==> config.mk <==
export PLATFORM = ihp-sg13g2
export DESIGN_NAME = rr_mux4_flat
export DESIGN_NICKNAME = d
export VERILOG_FILES = /design/src/rtl/rr_mux4_if.sv /design/src/rtl/rr_mux4.sv /design/src/flat_wrapper.sv
export SDC_FILE = /design/constraint.sdc
export NUM_CORES = 1
export LEC_CHECK = 0
export BUFFER_PORTS_ARGS = -buffer_cell sg13g2_buf_4
export CAP_MARGIN = 20
export CORE_AREA = 24 24 87 90
export CTS_BUF_LIST = sg13g2_buf_2 sg13g2_buf_4 sg13g2_buf_8
export DETAILED_ROUTE_END_ITERATION = 8
export DIE_AREA = 0 0 111 114
export PLACE_DENSITY = 0.73
export SYNTH_ARGS = -nofsm -noshare
export SYNTH_HDL_FRONTEND = slang
export SYNTH_SLANG_ARGS = --single-unit
==> constraint.sdc <==
create_clock -name clk -period 1.12 [get_ports clk]
set_input_delay 0.112 -clock clk [delete_from_list [all_inputs] [get_ports clk]]
set_output_delay 0.112 -clock clk [all_outputs]
set_load 0.02 [all_outputs]
==> src/rtl/rr_mux4_if.sv <==
// rr_mux4_if: bundle of the four merged input streams and the single output stream.
// master = traffic source/sink around the merger, slave = the merger itself.
interface rr_mux4_if #(
  parameter int unsigned WIDTH = 8
);
  logic [4*WIDTH-1:0] in_data;
  logic [3:0]         in_valid;
  logic [3:0]         in_ready;
  logic [WIDTH-1:0]   out_data;
  logic               out_valid;
  logic               out_ready;
  logic [1:0]         out_ch;

  modport master (
    output in_data, in_valid, out_ready,
    input  in_ready, out_data, out_valid, out_ch
  );

  modport slave (
    input  in_data, in_valid, out_ready,
    output in_ready, out_data, out_valid, out_ch
  );
endinterface

==> src/rtl/rr_mux4.sv <==
// rr_mux4: merges four valid/ready streams into one registered output stream.
// Arbitration is fixed priority (ch0 highest) by default; define RR_MUX4_RR_EN
// for round-robin starting after the most recently transferred channel.
// in_ready is combinational (depends on out_ready and arbitration).
module rr_mux4 #(
  parameter int unsigned WIDTH = 8
) (
  input  logic       clk,
  input  logic       rst_n,
  rr_mux4_if.slave   bus
);

  logic [WIDTH-1:0] out_data_q, out_data_d;
  logic [1:0]       out_ch_q, out_ch_d;
  logic             out_valid_q, out_valid_d;
  logic             free_c;
  logic             gnt_hit_c;
  logic [1:0]       gnt_idx_c;
  logic             xfer_c;
`ifdef RR_MUX4_RR_EN
  logic [1:0]       last_q, last_d;
`endif

  // Output register can accept a new beat when empty or being drained.
  assign free_c = !out_valid_q || bus.out_ready;

  // Arbitration: pick the winning valid channel.
  always_comb begin
    logic [1:0] cand;
    gnt_hit_c = 1'b0;
    gnt_idx_c = 2'd0;
    cand      = 2'd0;
`ifdef RR_MUX4_RR_EN
    for (int k = 1; k <= 4; k++) begin
      cand = last_q + 2'(k);
      if (!gnt_hit_c && bus.in_valid[cand]) begin
        gnt_hit_c = 1'b1;
        gnt_idx_c = cand;
      end
    end
`else
    for (int k = 3; k >= 0; k--) begin
      cand = 2'(k);
      if (bus.in_valid[cand]) begin
        gnt_hit_c = 1'b1;
        gnt_idx_c = cand;
      end
    end
`endif
  end

  // Grant only while out of reset and the output register is free.
  assign xfer_c = rst_n && free_c && gnt_hit_c;

  // One-hot accept towards the winning channel.
  always_comb begin
    bus.in_ready = 4'b0000;
    if (xfer_c) begin
      bus.in_ready = 4'(1) << gnt_idx_c;
    end
  end

  // Next-state for the output register and arbitration pointer.
  always_comb begin
    out_valid_d = out_valid_q;
    out_data_d  = out_data_q;
    out_ch_d    = out_ch_q;
`ifdef RR_MUX4_RR_EN
    last_d      = last_q;
`endif
    if (free_c) begin
      out_valid_d = xfer_c;
    end
    if (xfer_c) begin
      out_ch_d = gnt_idx_c;
      for (int i = 0; i < 4; i++) begin
        if (gnt_idx_c == 2'(i)) begin
          out_data_d = bus.in_data[i*WIDTH +: WIDTH];
        end
      end
`ifdef RR_MUX4_RR_EN
      last_d = gnt_idx_c;
`endif
    end
  end

  // State registers; reset discards any held beat.
  always_ff @(posedge clk or negedge rst_n) begin
    if (!rst_n) begin
      out_valid_q <= 1'b0;
      out_data_q  <= '0;
      out_ch_q    <= 2'd0;
`ifdef RR_MUX4_RR_EN
      last_q      <= 2'd3;
`endif
    end else begin
      out_valid_q <= out_valid_d;
      out_data_q  <= out_data_d;
      out_ch_q    <= out_ch_d;
`ifdef RR_MUX4_RR_EN
      last_q      <= last_d;
`endif
    end
  end

  assign bus.out_valid = out_valid_q;
  assign bus.out_data  = out_data_q;
  assign bus.out_ch    = out_ch_q;

endmodule

==> src/flat_wrapper.sv <==
// flat-port wrapper written by rule: the top's interface ports become plain ports
module rr_mux4_flat 
#(
  parameter int unsigned WIDTH = 8
)
  (clk, rst_n, bus_in_data, bus_in_valid, bus_out_ready, bus_in_ready, bus_out_data, bus_out_valid, bus_out_ch);
  rr_mux4_if #(.WIDTH(WIDTH)) bus_i ();
  input  logic clk;
  input  logic rst_n;
  input wire logic [$bits(bus_i.in_data)-1:0] bus_in_data;
  input wire logic [$bits(bus_i.in_valid)-1:0] bus_in_valid;
  input wire logic [$bits(bus_i.out_ready)-1:0] bus_out_ready;
  output wire logic [$bits(bus_i.in_ready)-1:0] bus_in_ready;
  output wire logic [$bits(bus_i.out_data)-1:0] bus_out_data;
  output wire logic [$bits(bus_i.out_valid)-1:0] bus_out_valid;
  output wire logic [$bits(bus_i.out_ch)-1:0] bus_out_ch;
  assign bus_i.in_data = bus_in_data;
  assign bus_i.in_valid = bus_in_valid;
  assign bus_i.out_ready = bus_out_ready;
  assign bus_in_ready = bus_i.in_ready;
  assign bus_out_data = bus_i.out_data;
  assign bus_out_valid = bus_i.out_valid;
  assign bus_out_ch = bus_i.out_ch;
  rr_mux4 #(.WIDTH(WIDTH)) u_core (.clk(clk), .rst_n(rst_n), .bus(bus_i));
endmodule
# ---- Word level (Yosys, flattened, before mapping)
# Index checks and enable logic that the tools add are counted.
dict set report totals {
  register_bits 11
  latchBits 0
  mem_bits_rw 0
  romBits 0
  inputBits 39
  elab_cells 27
  mem_count 0
}
dict set report op_classes {
  addsub 0
  multipliers 0
  n_div 0
  magnitude_cmp 0
  eq_ne 3
  n_shift 1
  mux 13
  n_bitwise 0
  n_reduce_logical 7
}
# cell n
set ops {}
lappend ops {{8-bit two-way mux} 4}
lappend ops {{2-bit two-way mux} 4}
lappend ops {{2-bit == test (second input constant)} 2}
lappend ops {{1-bit two-way mux} 4}
lappend ops {{4-bit two-way mux} 1}
lappend ops {{4-bit nonzero test} 1}
lappend ops {{1-bit by 2-bit left shift with 4-bit output (first input constant)} 1}
lappend ops {{2-bit by 1-bit == test with 1-bit output (second input constant)} 1}
lappend ops {{1-bit logical AND} 2}
lappend ops {{2-bit zero test} 1}
lappend ops {{2-bit AND reduction} 1}
lappend ops {{1-bit zero test} 1}
lappend ops {{1-bit logical OR} 1}

# ---- Longest topological paths before layout
# Gate-level depths: netlist of the first run.
dict set report logic_depth {
  depth_word 9
  ltp_mapped 8
}

# ---- Worst setup path before layout of the first run
# No wires, ideal clock.
dict set report synth_timing {
  path_kind {reg-to-reg}
  from {register u_core.out_valid_q (netlist: u_core.bus.out_valid)}
  to {register u_core.out_data_q[7] (netlist: u_core.bus.out_data[7])}
  setup_time_ns 0.127
  arrival_time_ns 0.795
  t_required_ns 0.993
  path_slack_ns 0.198
  path_stages_with_launch 9
  n_path_buf 3
  path_cell_list {dfrbpq_1 > nand2b_1 > and2_1 > buf_8 > o21ai_1 > buf_8 > buf_16 > a21oi_2 > a22oi_1}
}
dict set report synth_between {
  elab_chain_cells 5
}
# element line
set synth_rtl {}
lappend synth_rtl {{start: declaration} rr_mux4.sv:15} ;# logic out_valid_q, out_valid_d;
lappend synth_rtl {{start signal: assignment} rr_mux4.sv:97} ;# out_valid_q <= out_valid_d;
lappend synth_rtl {{1-bit zero test} rr_mux4.sv:25} ;# assign free_c = !out_valid_q || bus.out_ready;
lappend synth_rtl {{1-bit logical OR} rr_mux4.sv:25}
lappend synth_rtl {{1-bit logical AND (2 in series)} rr_mux4.sv:53} ;# assign xfer_c = rst_n && free_c && gnt_hit_c;
lappend synth_rtl {{2-bit AND reduction (no line)} -}
lappend synth_rtl {{end signal: assignment} rr_mux4.sv:98} ;# out_data_q <= out_data_d;
lappend synth_rtl {{end: declaration} rr_mux4.sv:13} ;# logic [WIDTH-1:0] out_data_q, out_data_d;
# No other way between the ends.
# A chain may end at the register's enable or synchronous reset.

# ---- Worst setup path in the final report of the first run
dict set report layout_timing {
  from {register u_core.out_valid_q (netlist: u_core.bus.out_valid)}
  to {output bus_in_ready[2]}
}
dict set report layout_between {
  elab_chain_cells 5
}
# element line
set layout_rtl {}
lappend layout_rtl {{1-bit zero test} rr_mux4.sv:25}
lappend layout_rtl {{1-bit logical OR} rr_mux4.sv:25}
lappend layout_rtl {{1-bit logical AND (2 in series)} rr_mux4.sv:53}
lappend layout_rtl {{4-bit two-way mux} rr_mux4.sv:58} ;# if (xfer_c) begin
lappend layout_rtl {{end: declaration} flat_wrapper.sv:13} ;# output wire logic [$bits(bus_i.in_ready)-1:0] bus_in_ready;
# No other way between the ends.

==> results of run 1 <==
[per-layer routing]
layer,part of all wire (%),up-vias,global-route usage [%]
Metal5,0,-,0
Metal4,2.3,0,0.1543
Metal3,43,24,7.786
Metal2,55,409,13.73
Metal1,-,500,-
[worst max-delay path: stages, from the launching register on]
cell	delay, ps
dfrbpq_1	190
nand2b_1	60
and2_1	110
buf_2	110
nand2_1	80
nor2_1	80
buf_4	120
[report_power, final]
| group | switching (W) | internal (W) |
|---|---|---|
| clock network | 0.0000783 | 0.0000561 |
| logic | 0.000152 | 0.000182 |
| registers | 0.0000245 | 0.000604 |
| total | 0.000255 | 0.000842 |
[worst paths after layout]
kind                                                        from                            endpoint
worst max-delay path            u_core.bus.out_valid$_DFFE_PN0P_                     bus_in_ready[2]
worst min-delay path                                       rst_n  u_core.bus.out_data[1]$_DFFE_PN0P_
worst max register to register  u_core.bus.out_valid$_DFFE_PN0P_  u_core.bus.out_data[1]$_DFFE_PN0P_
worst min register to register  u_core.bus.out_ch[1]$_DFFE_PN0P_    u_core.bus.out_ch[1]$_DFFE_PN0P_
max in group asynchronous                                  rst_n  u_core.bus.out_data[2]$_DFFE_PN0P_
min in group clk                                 bus_in_data[31]  u_core.bus.out_data[7]$_DFFE_PN0P_
[state kept, by name (all words and copies together) (netlist names)]
| name | cells |
|---|---|
| u_core.bus.out_ch | 2 |
| u_core.bus.out_data | 8 |
| u_core.bus.out_valid | 1 |
[stage by stage]
stage,cells,area [um^2],util (%)
floorplan,107,1504,-
global placement,164,2208,58.06
detailed placement,164,2208,58.06
CTS,168,2241,58.92
global route,168,2243,58.97
finish,168,2243,58.97
[logic make-up (layout without fill, tap and decap cells)]
group / after synthesis / count (layout) / share of synthesized area, %
AO/OA/AOI/OAI: 45 / 45 / 31.96
flip-flops: 11 / 11 / 35.83
AND/OR/NAND/NOR: 32 / 32 / 18.22
buffers and inverters: 19 / 80 / 13.99
[cell usage after synthesis (2+ instances only)]
library cell | n | share of area (%)
a21o_1 | 7 | 5.9
a21oi_1 | 10 | 6.0
a221oi_1 | 7 | 6.8
a22oi_1 | 2 | 1.4
and2_1 | 3 | 1.8
buf_1 | 2 | 0.97
buf_8 | 3 | 4.7
dfrbpq_1 | 11 | 36
inv_1 | 12 | 4.3
nand2_1 | 10 | 4.8
nand2b_1 | 4 | 2.4
nor2_1 | 4 | 1.9
o21ai_1 | 18 | 11
or2_1 | 8 | 4.8
[final cells by class]
cell class                      instances  area [um^2]
Multi-Input combinational cell         77        754.8
Clock buffer                            3        27.22
Inverter                               12        65.32
Fill cell                             221         1560
Sequential cell                        11        538.9
Timing Repair Buffer                   64        851.0
Clock inverter                          1        5.443
==> flow_metrics.env, run 1 <==
export IMPL_status="complete, no violations"
export IMPL_drc=0
export IMPL_drt_total_wl_mm=4.594
export IMPL_power_density_nw_per_um2=489.5
export IMPL_reg2reg_slack_ps=170
export IMPL_crit_path_end_kind="output pin"
export IMPL_cts_resized_gates=0
export IMPL_die_x_um=111
export IMPL_start_util_pct=39.55
export IMPL_fin_ws_ps=103.8
export IMPL_dieArea_um2=12650
export IMPL_grt_usage_pct=5.210
export IMPL_critPathArrivalTime_ps=900
export IMPL_dpl_worst_slack_ps=107.1
export IMPL_syn_inst=107
export IMPL_cts_clk_slew_worst_paths_ps=60
export IMPL_power_w=0.001098
export IMPL_die_y_um=114
export IMPL_insertion_delay_ps=160
export IMPL_wl_metal2_mm=2.514
export IMPL_drv_slew=0
export IMPL_final_antenna_net_count=0
export IMPL_cts_tree="built"
export IMPL_antenna_found_initial=0
export IMPL_relSlewSlack_pct=91.65
export IMPL_period_needed_ps=1016
export IMPL_hold_class="input port to asynchronous set/reset pin"
export IMPL_fin_tns_setup_ps=0
export IMPL_nets=208
export IMPL_hold_buffers=0
export IMPL_holdWs_ps=132.8
export IMPL_cp_max_fo=6
export IMPL_vias_per_cell=5.554
export IMPL_rsz0062_at_grt="false"
export IMPL_setup_viol=0
export IMPL_hold_viol_final=0
export IMPL_wl_per_cell_um=27.35
export IMPL_wl_metal4_um=105
export IMPL_layout_cells_most_common_list="buf_4, o21ai_1, inv_1, dfrbpq_1"
export IMPL_grt_overflow=0
export IMPL_area_growth_pct=49.10
export IMPL_clock_tree_root_cell="buf_2"
export IMPL_hpwl_mm=4.109
export IMPL_antenna_cells=0
export IMPL_drive_gt1_share_pct=35.71
export IMPL_post_route_period_util_pct=90.73
export IMPL_vias=933
export IMPL_cts_buffer_depth=2
export IMPL_ys_warn_count=1
export IMPL_worstMarginPinSlew_ps=209.3
export IMPL_crit_required_ps=1010
export IMPL_layout_commonest_cell="buf_4"
export IMPL_drv_fanout=0
export IMPL_power_leakage_nw=114.0
export IMPL_syn_avg_cell_area_um2=14.06
export IMPL_route_metal3_wl_mm=1.974
export IMPL_numCtsBuffers=3
export IMPL_port_buffers=53
export IMPL_synth_seq_area_share_pct=35.83
export IMPL_drt_iter0_markers=70
export IMPL_grt_start_max_net_pins=9
export IMPL_syn_cell_area_um2=1504
export IMPL_fmax_mhz=984.1
export IMPL_coreArea_um2=3803
export IMPL_max_vdd_ir_drop_uv=4737
export IMPL_htree_num_levels=1
export IMPL_synthFlopType="dfrbpq_1"
export IMPL_clock_skew_ps=0.3882
export IMPL_top_level_ports=54
export IMPL_startpoint_type="flip-flop"
export IMPL_first_pass_iters=4
export IMPL_first_global_vias=952
export IMPL_reg2reg_depth=6
export IMPL_synth_seq_cells=11
export IMPL_n_tap_cell=0
export IMPL_row_count=16
export IMPL_grt_pass1_wl_mm=7.077
export IMPL_clkSinkCount=11
export IMPL_syn_nets=146
export IMPL_maxCapViolCount=0
export IMPL_gp_congestion=0.5527
export IMPL_synthDistinctLibCells=20
export IMPL_path_class="flip-flop to output pin"
export IMPL_post_cts_setup_buffers=0
(Power assumes the default switching activity.)
==> inputs of run 2 (changes only) <==
--- a/config.mk
+++ b/config.mk
@@ -5,13 +5,14 @@
 export SDC_FILE = /design/constraint.sdc
 export NUM_CORES = 1
 export LEC_CHECK = 0
+export ABC_AREA = 1
 export BUFFER_PORTS_ARGS = -buffer_cell sg13g2_buf_4
 export CAP_MARGIN = 20
 export CORE_AREA = 24 24 87 90
 export CTS_BUF_LIST = sg13g2_buf_2 sg13g2_buf_4 sg13g2_buf_8
 export DETAILED_ROUTE_END_ITERATION = 8
 export DIE_AREA = 0 0 111 114
-export PLACE_DENSITY = 0.73
+export PLACE_DENSITY = 0.72
 export SYNTH_ARGS = -nofsm -noshare
 export SYNTH_HDL_FRONTEND = slang
 export SYNTH_SLANG_ARGS = --single-unit
==> run 2 against run 1 <==
Synthesized cell count is 14% higher. Wire length is 0.67% lower. Register-to-register slack better by 80 ps. Critical path depth is 2 lower. Total power is 0.76% higher. Clock skew hardly changed. Setup slack better by 150 ps. Sequential power hardly changed. Sequential share of layout area is 0.66 points lower. Via count is 1.9% higher.
==> flow_metrics.env, run 2 <==
export IMPL_startpoint_type="flip-flop"
export IMPL_fin_tns_setup_ps=0
export IMPL_die_x_um=111
export IMPL_synth_seq_cells=11
export IMPL_grt_start_max_net_pins=9
export IMPL_vias_per_cell=5.197
export IMPL_first_pass_iters=4
export IMPL_power_density_nw_per_um2=479.6
export IMPL_vias=951
export IMPL_layout_cells_most_common_list="buf_4, nor2_1, nand3_1, nand2_1, nand2_2"
export IMPL_numCtsBuffers=3
export IMPL_relSlewSlack_pct=90.18
export IMPL_coreArea_um2=3803
export IMPL_cts_tree="built"
export IMPL_crit_path_end_kind="output pin"
export IMPL_drive_gt1_share_pct=40.44
export IMPL_synthFlopType="dfrbpq_1"
export IMPL_grt_overflow=0
export IMPL_syn_nets=161
export IMPL_hpwl_mm=4.011
export IMPL_n_tap_cell=0
export IMPL_power_leakage_nw=110.7
export IMPL_largest_reg_flops=8
export IMPL_cp_max_fo=4
export IMPL_hold_viol_final=0
export IMPL_power_w=0.001106
export IMPL_synth_seq_area_share_pct=36.31
export IMPL_path_class="flip-flop to output pin"
export IMPL_synth_common_cells="nor2_1, nand3_1, nand2_1"
export IMPL_drv_slew=0
export IMPL_setup_viol=0
export IMPL_synth_most_common_cell="nor2_1"
export IMPL_layout_commonest_cell="buf_4"
export IMPL_fmax_mhz=1149
export IMPL_nets=223
export IMPL_cts_clk_slew_worst_paths_ps=60
export IMPL_critPathArrivalTime_ps=760
export IMPL_antenna_found_initial=0
export IMPL_clock_tree_root_cell="buf_2"
export IMPL_first_global_vias=1020
export IMPL_maxCapViolCount=0
export IMPL_crit_required_ps=1010
export IMPL_antenna_cells=0
export IMPL_synth_top_area_share_pct=36.31
export IMPL_syn_avg_cell_area_um2=12.17
export IMPL_hold_class="input port to asynchronous set/reset pin"
export IMPL_rsz0062_at_grt="false"
export IMPL_holdWs_ps=135.4
export IMPL_post_cts_setup_buffers=0
export IMPL_worstMarginPinSlew_ps=246.2
export IMPL_drt_total_wl_mm=4.563
export IMPL_clkSinkCount=11
export IMPL_drc=0
export IMPL_ys_warn_count=1
export IMPL_hold_buffers=0
export IMPL_drt_iter0_markers=33
export IMPL_placed_cell_area_um2=2273
export IMPL_syn_cell_area_um2=1484
export IMPL_status="complete, no violations"
export IMPL_final_antenna_net_count=0
export IMPL_port_buffers=53
export IMPL_synthDistinctLibCells=19
export IMPL_max_vdd_ir_drop_uv=9701
export IMPL_syn_inst=122
export IMPL_area_growth_pct=55.38
export IMPL_die_y_um=114
export IMPL_cts_buffer_depth=2
export IMPL_final_area_um2=2306
export IMPL_synth_area_leaders="dfrbpq_1, nand3_1, nor2_1, nand2_2, nand2_1"
export IMPL_grt_usage_pct=5.226
export IMPL_grt_pass1_wl_mm=7.099
export IMPL_cts_resized_gates=0
export IMPL_drv_fanout=0
export IMPL_dieArea_um2=12650
export IMPL_htree_num_levels=1
export IMPL_top_level_ports=54
export IMPL_period_needed_ps=870.7
export IMPL_post_route_period_util_pct=77.74
export IMPL_insertion_delay_ps=170
export IMPL_wl_per_cell_um=24.93
export IMPL_row_count=16
export IMPL_start_util_pct=39.03
export IMPL_gp_congestion=0.5221
export IMPL_yosys_area_top_type="dfrbpq_1"
export IMPL_clock_skew_ps=0.8131
run 2: cell types whose count changed in the layout (fill, tap and decap cells not counted), moves of 3 or more:
cell / before / now
a21o_1: 7 / 1
buf_1: 10 / 6
nand2_2: 0 / 14
o21ai_1: 18 / 5
or2_1: 8 / 2
a21oi_1: 10 / 2
nor2_1: 4 / 23
a221oi_1: 7 / 0
and2_1: 3 / 0
nand2_1: 10 / 19
nand3_1: 1 / 22
run 2: cells by family (layout without fill, tap and decap cells):
| family | after synthesis | count (layout) | share of synthesized area [%] |
|---|---|---|---|
| simple gates | 86 | 86 | 49.51 |
| compound gates | 9 | 9 | 6.112 |
| flops | 11 | 11 | 36.31 |
| buf+inv | 16 | 77 | 8.068 |
run 2: cell type report:
cell class / instances / area, um^2
Fill cell: 216 / 1497
Timing Repair Buffer: 60 / 836.4
Multi-Input combinational cell: 95 / 825.6
Sequential cell: 11 / 538.9
Inverter: 13 / 72.58
Clock buffer: 3 / 27.22
Clock inverter: 1 / 5.443
run 2: metrics by stage:
| step | instances | util, % | worst slack [ps] |
|---|---|---|---|
| floorplan | 122 | - | 351.4 |
| global placement | 179 | 59.78 | 217.4 |
| detailed placement | 179 | 59.78 | 209.3 |
| CTS | 183 | 60.64 | 237.9 |
| global route | 183 | 60.64 | 137.1 |
| finish | 183 | 60.64 | 249.3 |
run 2: path summary, 6_finish.rpt:
check	end	from	depth (start not counted)	slack [ps]
max	bus_in_ready[1]	u_core.bus.out_valid$_DFFE_PN0P_	4	250
min	u_core.bus.out_data[1]$_DFFE_PN0P_	rst_n	1	140
max reg2reg	u_core.bus.out_data[5]$_DFFE_PN0P_	u_core.bus.out_valid$_DFFE_PN0P_	6	250
min reg2reg	u_core.bus.out_data[1]$_DFFE_PN0P_	u_core.bus.out_data[1]$_DFFE_PN0P_	2	300
max in group asynchronous	u_core.bus.out_data[3]$_DFFE_PN0P_	rst_n	2	680
min in group clk	u_core.bus.out_valid$_DFFE_PN0P_	bus_out_ready	3	180
run 2: where the power goes:
group	switching, W	internal (W)
Clock	0.0000836	0.0000563
Combinational	0.000153	0.000183
Sequential	0.0000269	0.000603
Total	0.000264	0.000842
run 2: worst max-delay path: stages, from the launching register on:
cell	delay, ps
dfrbpq_1	210
a21oi_2	100
inv_1	80
nor2_1	80
buf_4	120
run 2: metal layers:
metal   track usage, %  wire length, um  vias to the layer above
Metal2           13.73             2537                      421
Metal3           7.957             1947                       14
Metal4               0               78                        0
Metal5               0                0                        -
Metal1               -                -                      516
==> inputs of run 3 (changes only) <==
==> constraint.sdc (replaced) <==
create_clock -name clk -period 0.9 [get_ports clk]
set_input_delay 0.09 -clock clk [delete_from_list [all_inputs] [get_ports clk]]
set_output_delay 0.09 -clock clk [all_outputs]
set_load 0.02 [all_outputs]
==> run 3 against run 2 <==
Clock-buffer cell count unchanged. Flip-flop and latch count unchanged. Final area increased by 2.8%. Core utilization increased by 1.7 points. Largest cell class unchanged. Die area unchanged. Clock skew increased by 1.5 ps.
==> flow_metrics.env, run 3 (synthesized netlist as in run 2, its figures left out) <==
export IMPL_rsz0062_at_grt="false"
export IMPL_drt_total_wl_mm=4.661
export IMPL_drc=0
export IMPL_top_layer_used="Metal4"
export IMPL_grt_overflow=0
export IMPL_hold_class="input port to flip-flop"
export IMPL_start_util_pct=39.03
export IMPL_layout_commonest_cell="buf_4"
export IMPL_antenna_found_initial=0
export IMPL_die_x_um=111
export IMPL_critPathBufInv=2
export IMPL_port_buffers=53
export IMPL_grt_pass1_wl_mm=6.984
export IMPL_clkSinkCount=11
export IMPL_startpoint_type="flip-flop"
export IMPL_register_area_um2=540.7
export IMPL_grt_start_max_net_pins=9
export IMPL_status="complete, no violations"
export IMPL_wl_per_cell_um=24.53
export IMPL_final_antenna_net_count=0
export IMPL_power_switching_w=0.0003376
export IMPL_largest_reg_flops=8
export IMPL_gp_congestion=0.5236
export IMPL_path_class="flip-flop to flip-flop"
export IMPL_maxCapViolCount=0
export IMPL_grt_usage_pct=5.136
export IMPL_fillers=217
export IMPL_route_metal3_wl_mm=2.036
export IMPL_fmax_mhz=1191
export IMPL_first_global_vias=982
export IMPL_multiInputGateArea_um2=829.2
export IMPL_layout_cells_most_common_list="buf_4, nand3_1, nor2_1, nand2_1, nand2_2"
export IMPL_drt_iter0_markers=19
export IMPL_crit_slowest_cell="dfrbpq_2"
export IMPL_dp_cells=183
export IMPL_cp_slowest_stage_delay_ps=210
export IMPL_cts_clk_slew_worst_paths_ps=70
export IMPL_cts_tree="built"
export IMPL_power_density_nw_per_um2=587.8
export IMPL_vias=965
export IMPL_hpwl_mm=4.077
export IMPL_post_route_period_util_pct=93.30
export IMPL_max_vdd_ir_drop_uv=4693
export IMPL_cp_common_cell="nand2_1"
export IMPL_dieArea_um2=12650
export IMPL_drv_slew=0
export IMPL_crit_family="simple AND/OR/NAND/NOR gates"
export IMPL_nets=230
export IMPL_area_growth_pct=59.78
export IMPL_cp_cell_sequence="a21oi_2 -> nand2_2 -> buf_4 -> buf_1 -> nor2_1 -> nand2_1 -> nand2_1"
export IMPL_relSlewSlack_pct=91.53
export IMPL_hold_viol_final=0
export IMPL_vias_per_cell=5.079
export IMPL_setup_viol=0
export IMPL_drive_gt1_share_pct=42.11
export IMPL_power_w=0.001394
export IMPL_fin_cells=190
export IMPL_clock_tree_root_cell="buf_2"
export IMPL_insertion_delay_ps=170
export IMPL_cp_max_fo=4
export IMPL_htree_num_levels=1
export IMPL_numCtsBuffers=3
export IMPL_first_pass_iters=4
export IMPL_critPathArrivalTime_ps=900
export IMPL_coreArea_um2=3803
export IMPL_antenna_cells=0
export IMPL_clockPowerShare_pct=12.9
export IMPL_power_leakage_nw=106.7
export IMPL_wl_metal4_um=51
export IMPL_wl_metal2_mm=2.573
export IMPL_die_y_um=114
export IMPL_cts_buffer_depth=2
export IMPL_p_int_w=0.001056
export IMPL_top_level_ports=54
export IMPL_fin_tns_setup_ps=0
export IMPL_period_needed_ps=839.7
export IMPL_switching_share_pct=24.22
export IMPL_p_comb_share_pct=30.6
export IMPL_row_count=16
export IMPL_crit_path_end_kind="flip-flop"
export IMPL_drv_fanout=0
export IMPL_crit_required_ps=960
export IMPL_n_tap_cell=0
export IMPL_power_frac_seq_pct=56.5
export IMPL_holdWs_ps=155.8
export IMPL_worstMarginPinSlew_ps=212.3
export IMPL_clock_skew_ps=2.344
-- run 3: final timing paths --
kind	startpoint	endpoint	slack (ps)	cells after the start
max	u_core.bus.out_valid$_DFFE_PN0P_	u_core.bus.out_data[6]$_DFFE_PN0P_	60	7
min	bus_out_ready	u_core.bus.out_valid$_DFFE_PN0P_	160	3
max reg2reg	u_core.bus.out_valid$_DFFE_PN0P_	u_core.bus.out_data[6]$_DFFE_PN0P_	60	7
min reg2reg	u_core.bus.out_data[2]$_DFFE_PN0P_	u_core.bus.out_data[2]$_DFFE_PN0P_	310	2
max in group asynchronous	rst_n	u_core.bus.out_data[3]$_DFFE_PN0P_	350	3
min in group asynchronous	rst_n	u_core.bus.out_data[7]$_DFFE_PN0P_	270	2
-- run 3: power groups by stage --
stage	logic [W]	registers [W]	clock network (W)
3_3_place_gp	0.000418	0.000799	0
4_1_cts	0.000425	0.000788	0.000181
2_1_floorplan	0.000139	0.000837	0
3_5_place_dp	0.000423	0.000799	0
6_report	0.000427	0.000788	0.000180
5_1_grt	0.000465	0.000795	0.000201
-- run 3: per-stage QoR --
stage / setup slack [ps] / cell area (um^2) / util (%)
2_1_floorplan: 131.4 / 1484 / -
6_report: 60.30 / 2371 / 62.36
3_3_place_gp: 63.54 / 2302 / 60.54
5_1_grt: 11.77 / 2371 / 62.36
3_5_place_dp: 25.21 / 2302 / 60.54
4_1_cts: 27.52 / 2335 / 61.40
-- run 3: worst min-delay path: cells and delay by family --
kind                   cells  cell delay [ps]
AO/OA/AOI/OAI              1              100
buffers and inverters      2              100
-- run 3: area by class of cell --
class	count	share of cell area (%)
clock inverter	1	0.2295
sequential	11	22.80
clock buffer	3	1.148
timing repair buffer	67	37.72
multi-input combinational	95	34.97
inverter	13	3.137
-- run 3: layer usage --
| metal | global-route usage [%] | vias to the layer above |
|---|---|---|
| Metal5 | 0 | - |
| Metal4 | 0 | 0 |
| Metal3 | 7.928 | 12 |
| Metal2 | 13.34 | 423 |
| Metal1 | - | 530 |
-- run 3: timing repair --
item                                    in CTS  in global routing
hold buffers                                 0                  0
endpoints found under the setup margin       0                  8
setup buffers                                0                  3
gates resized for setup                      0                  3
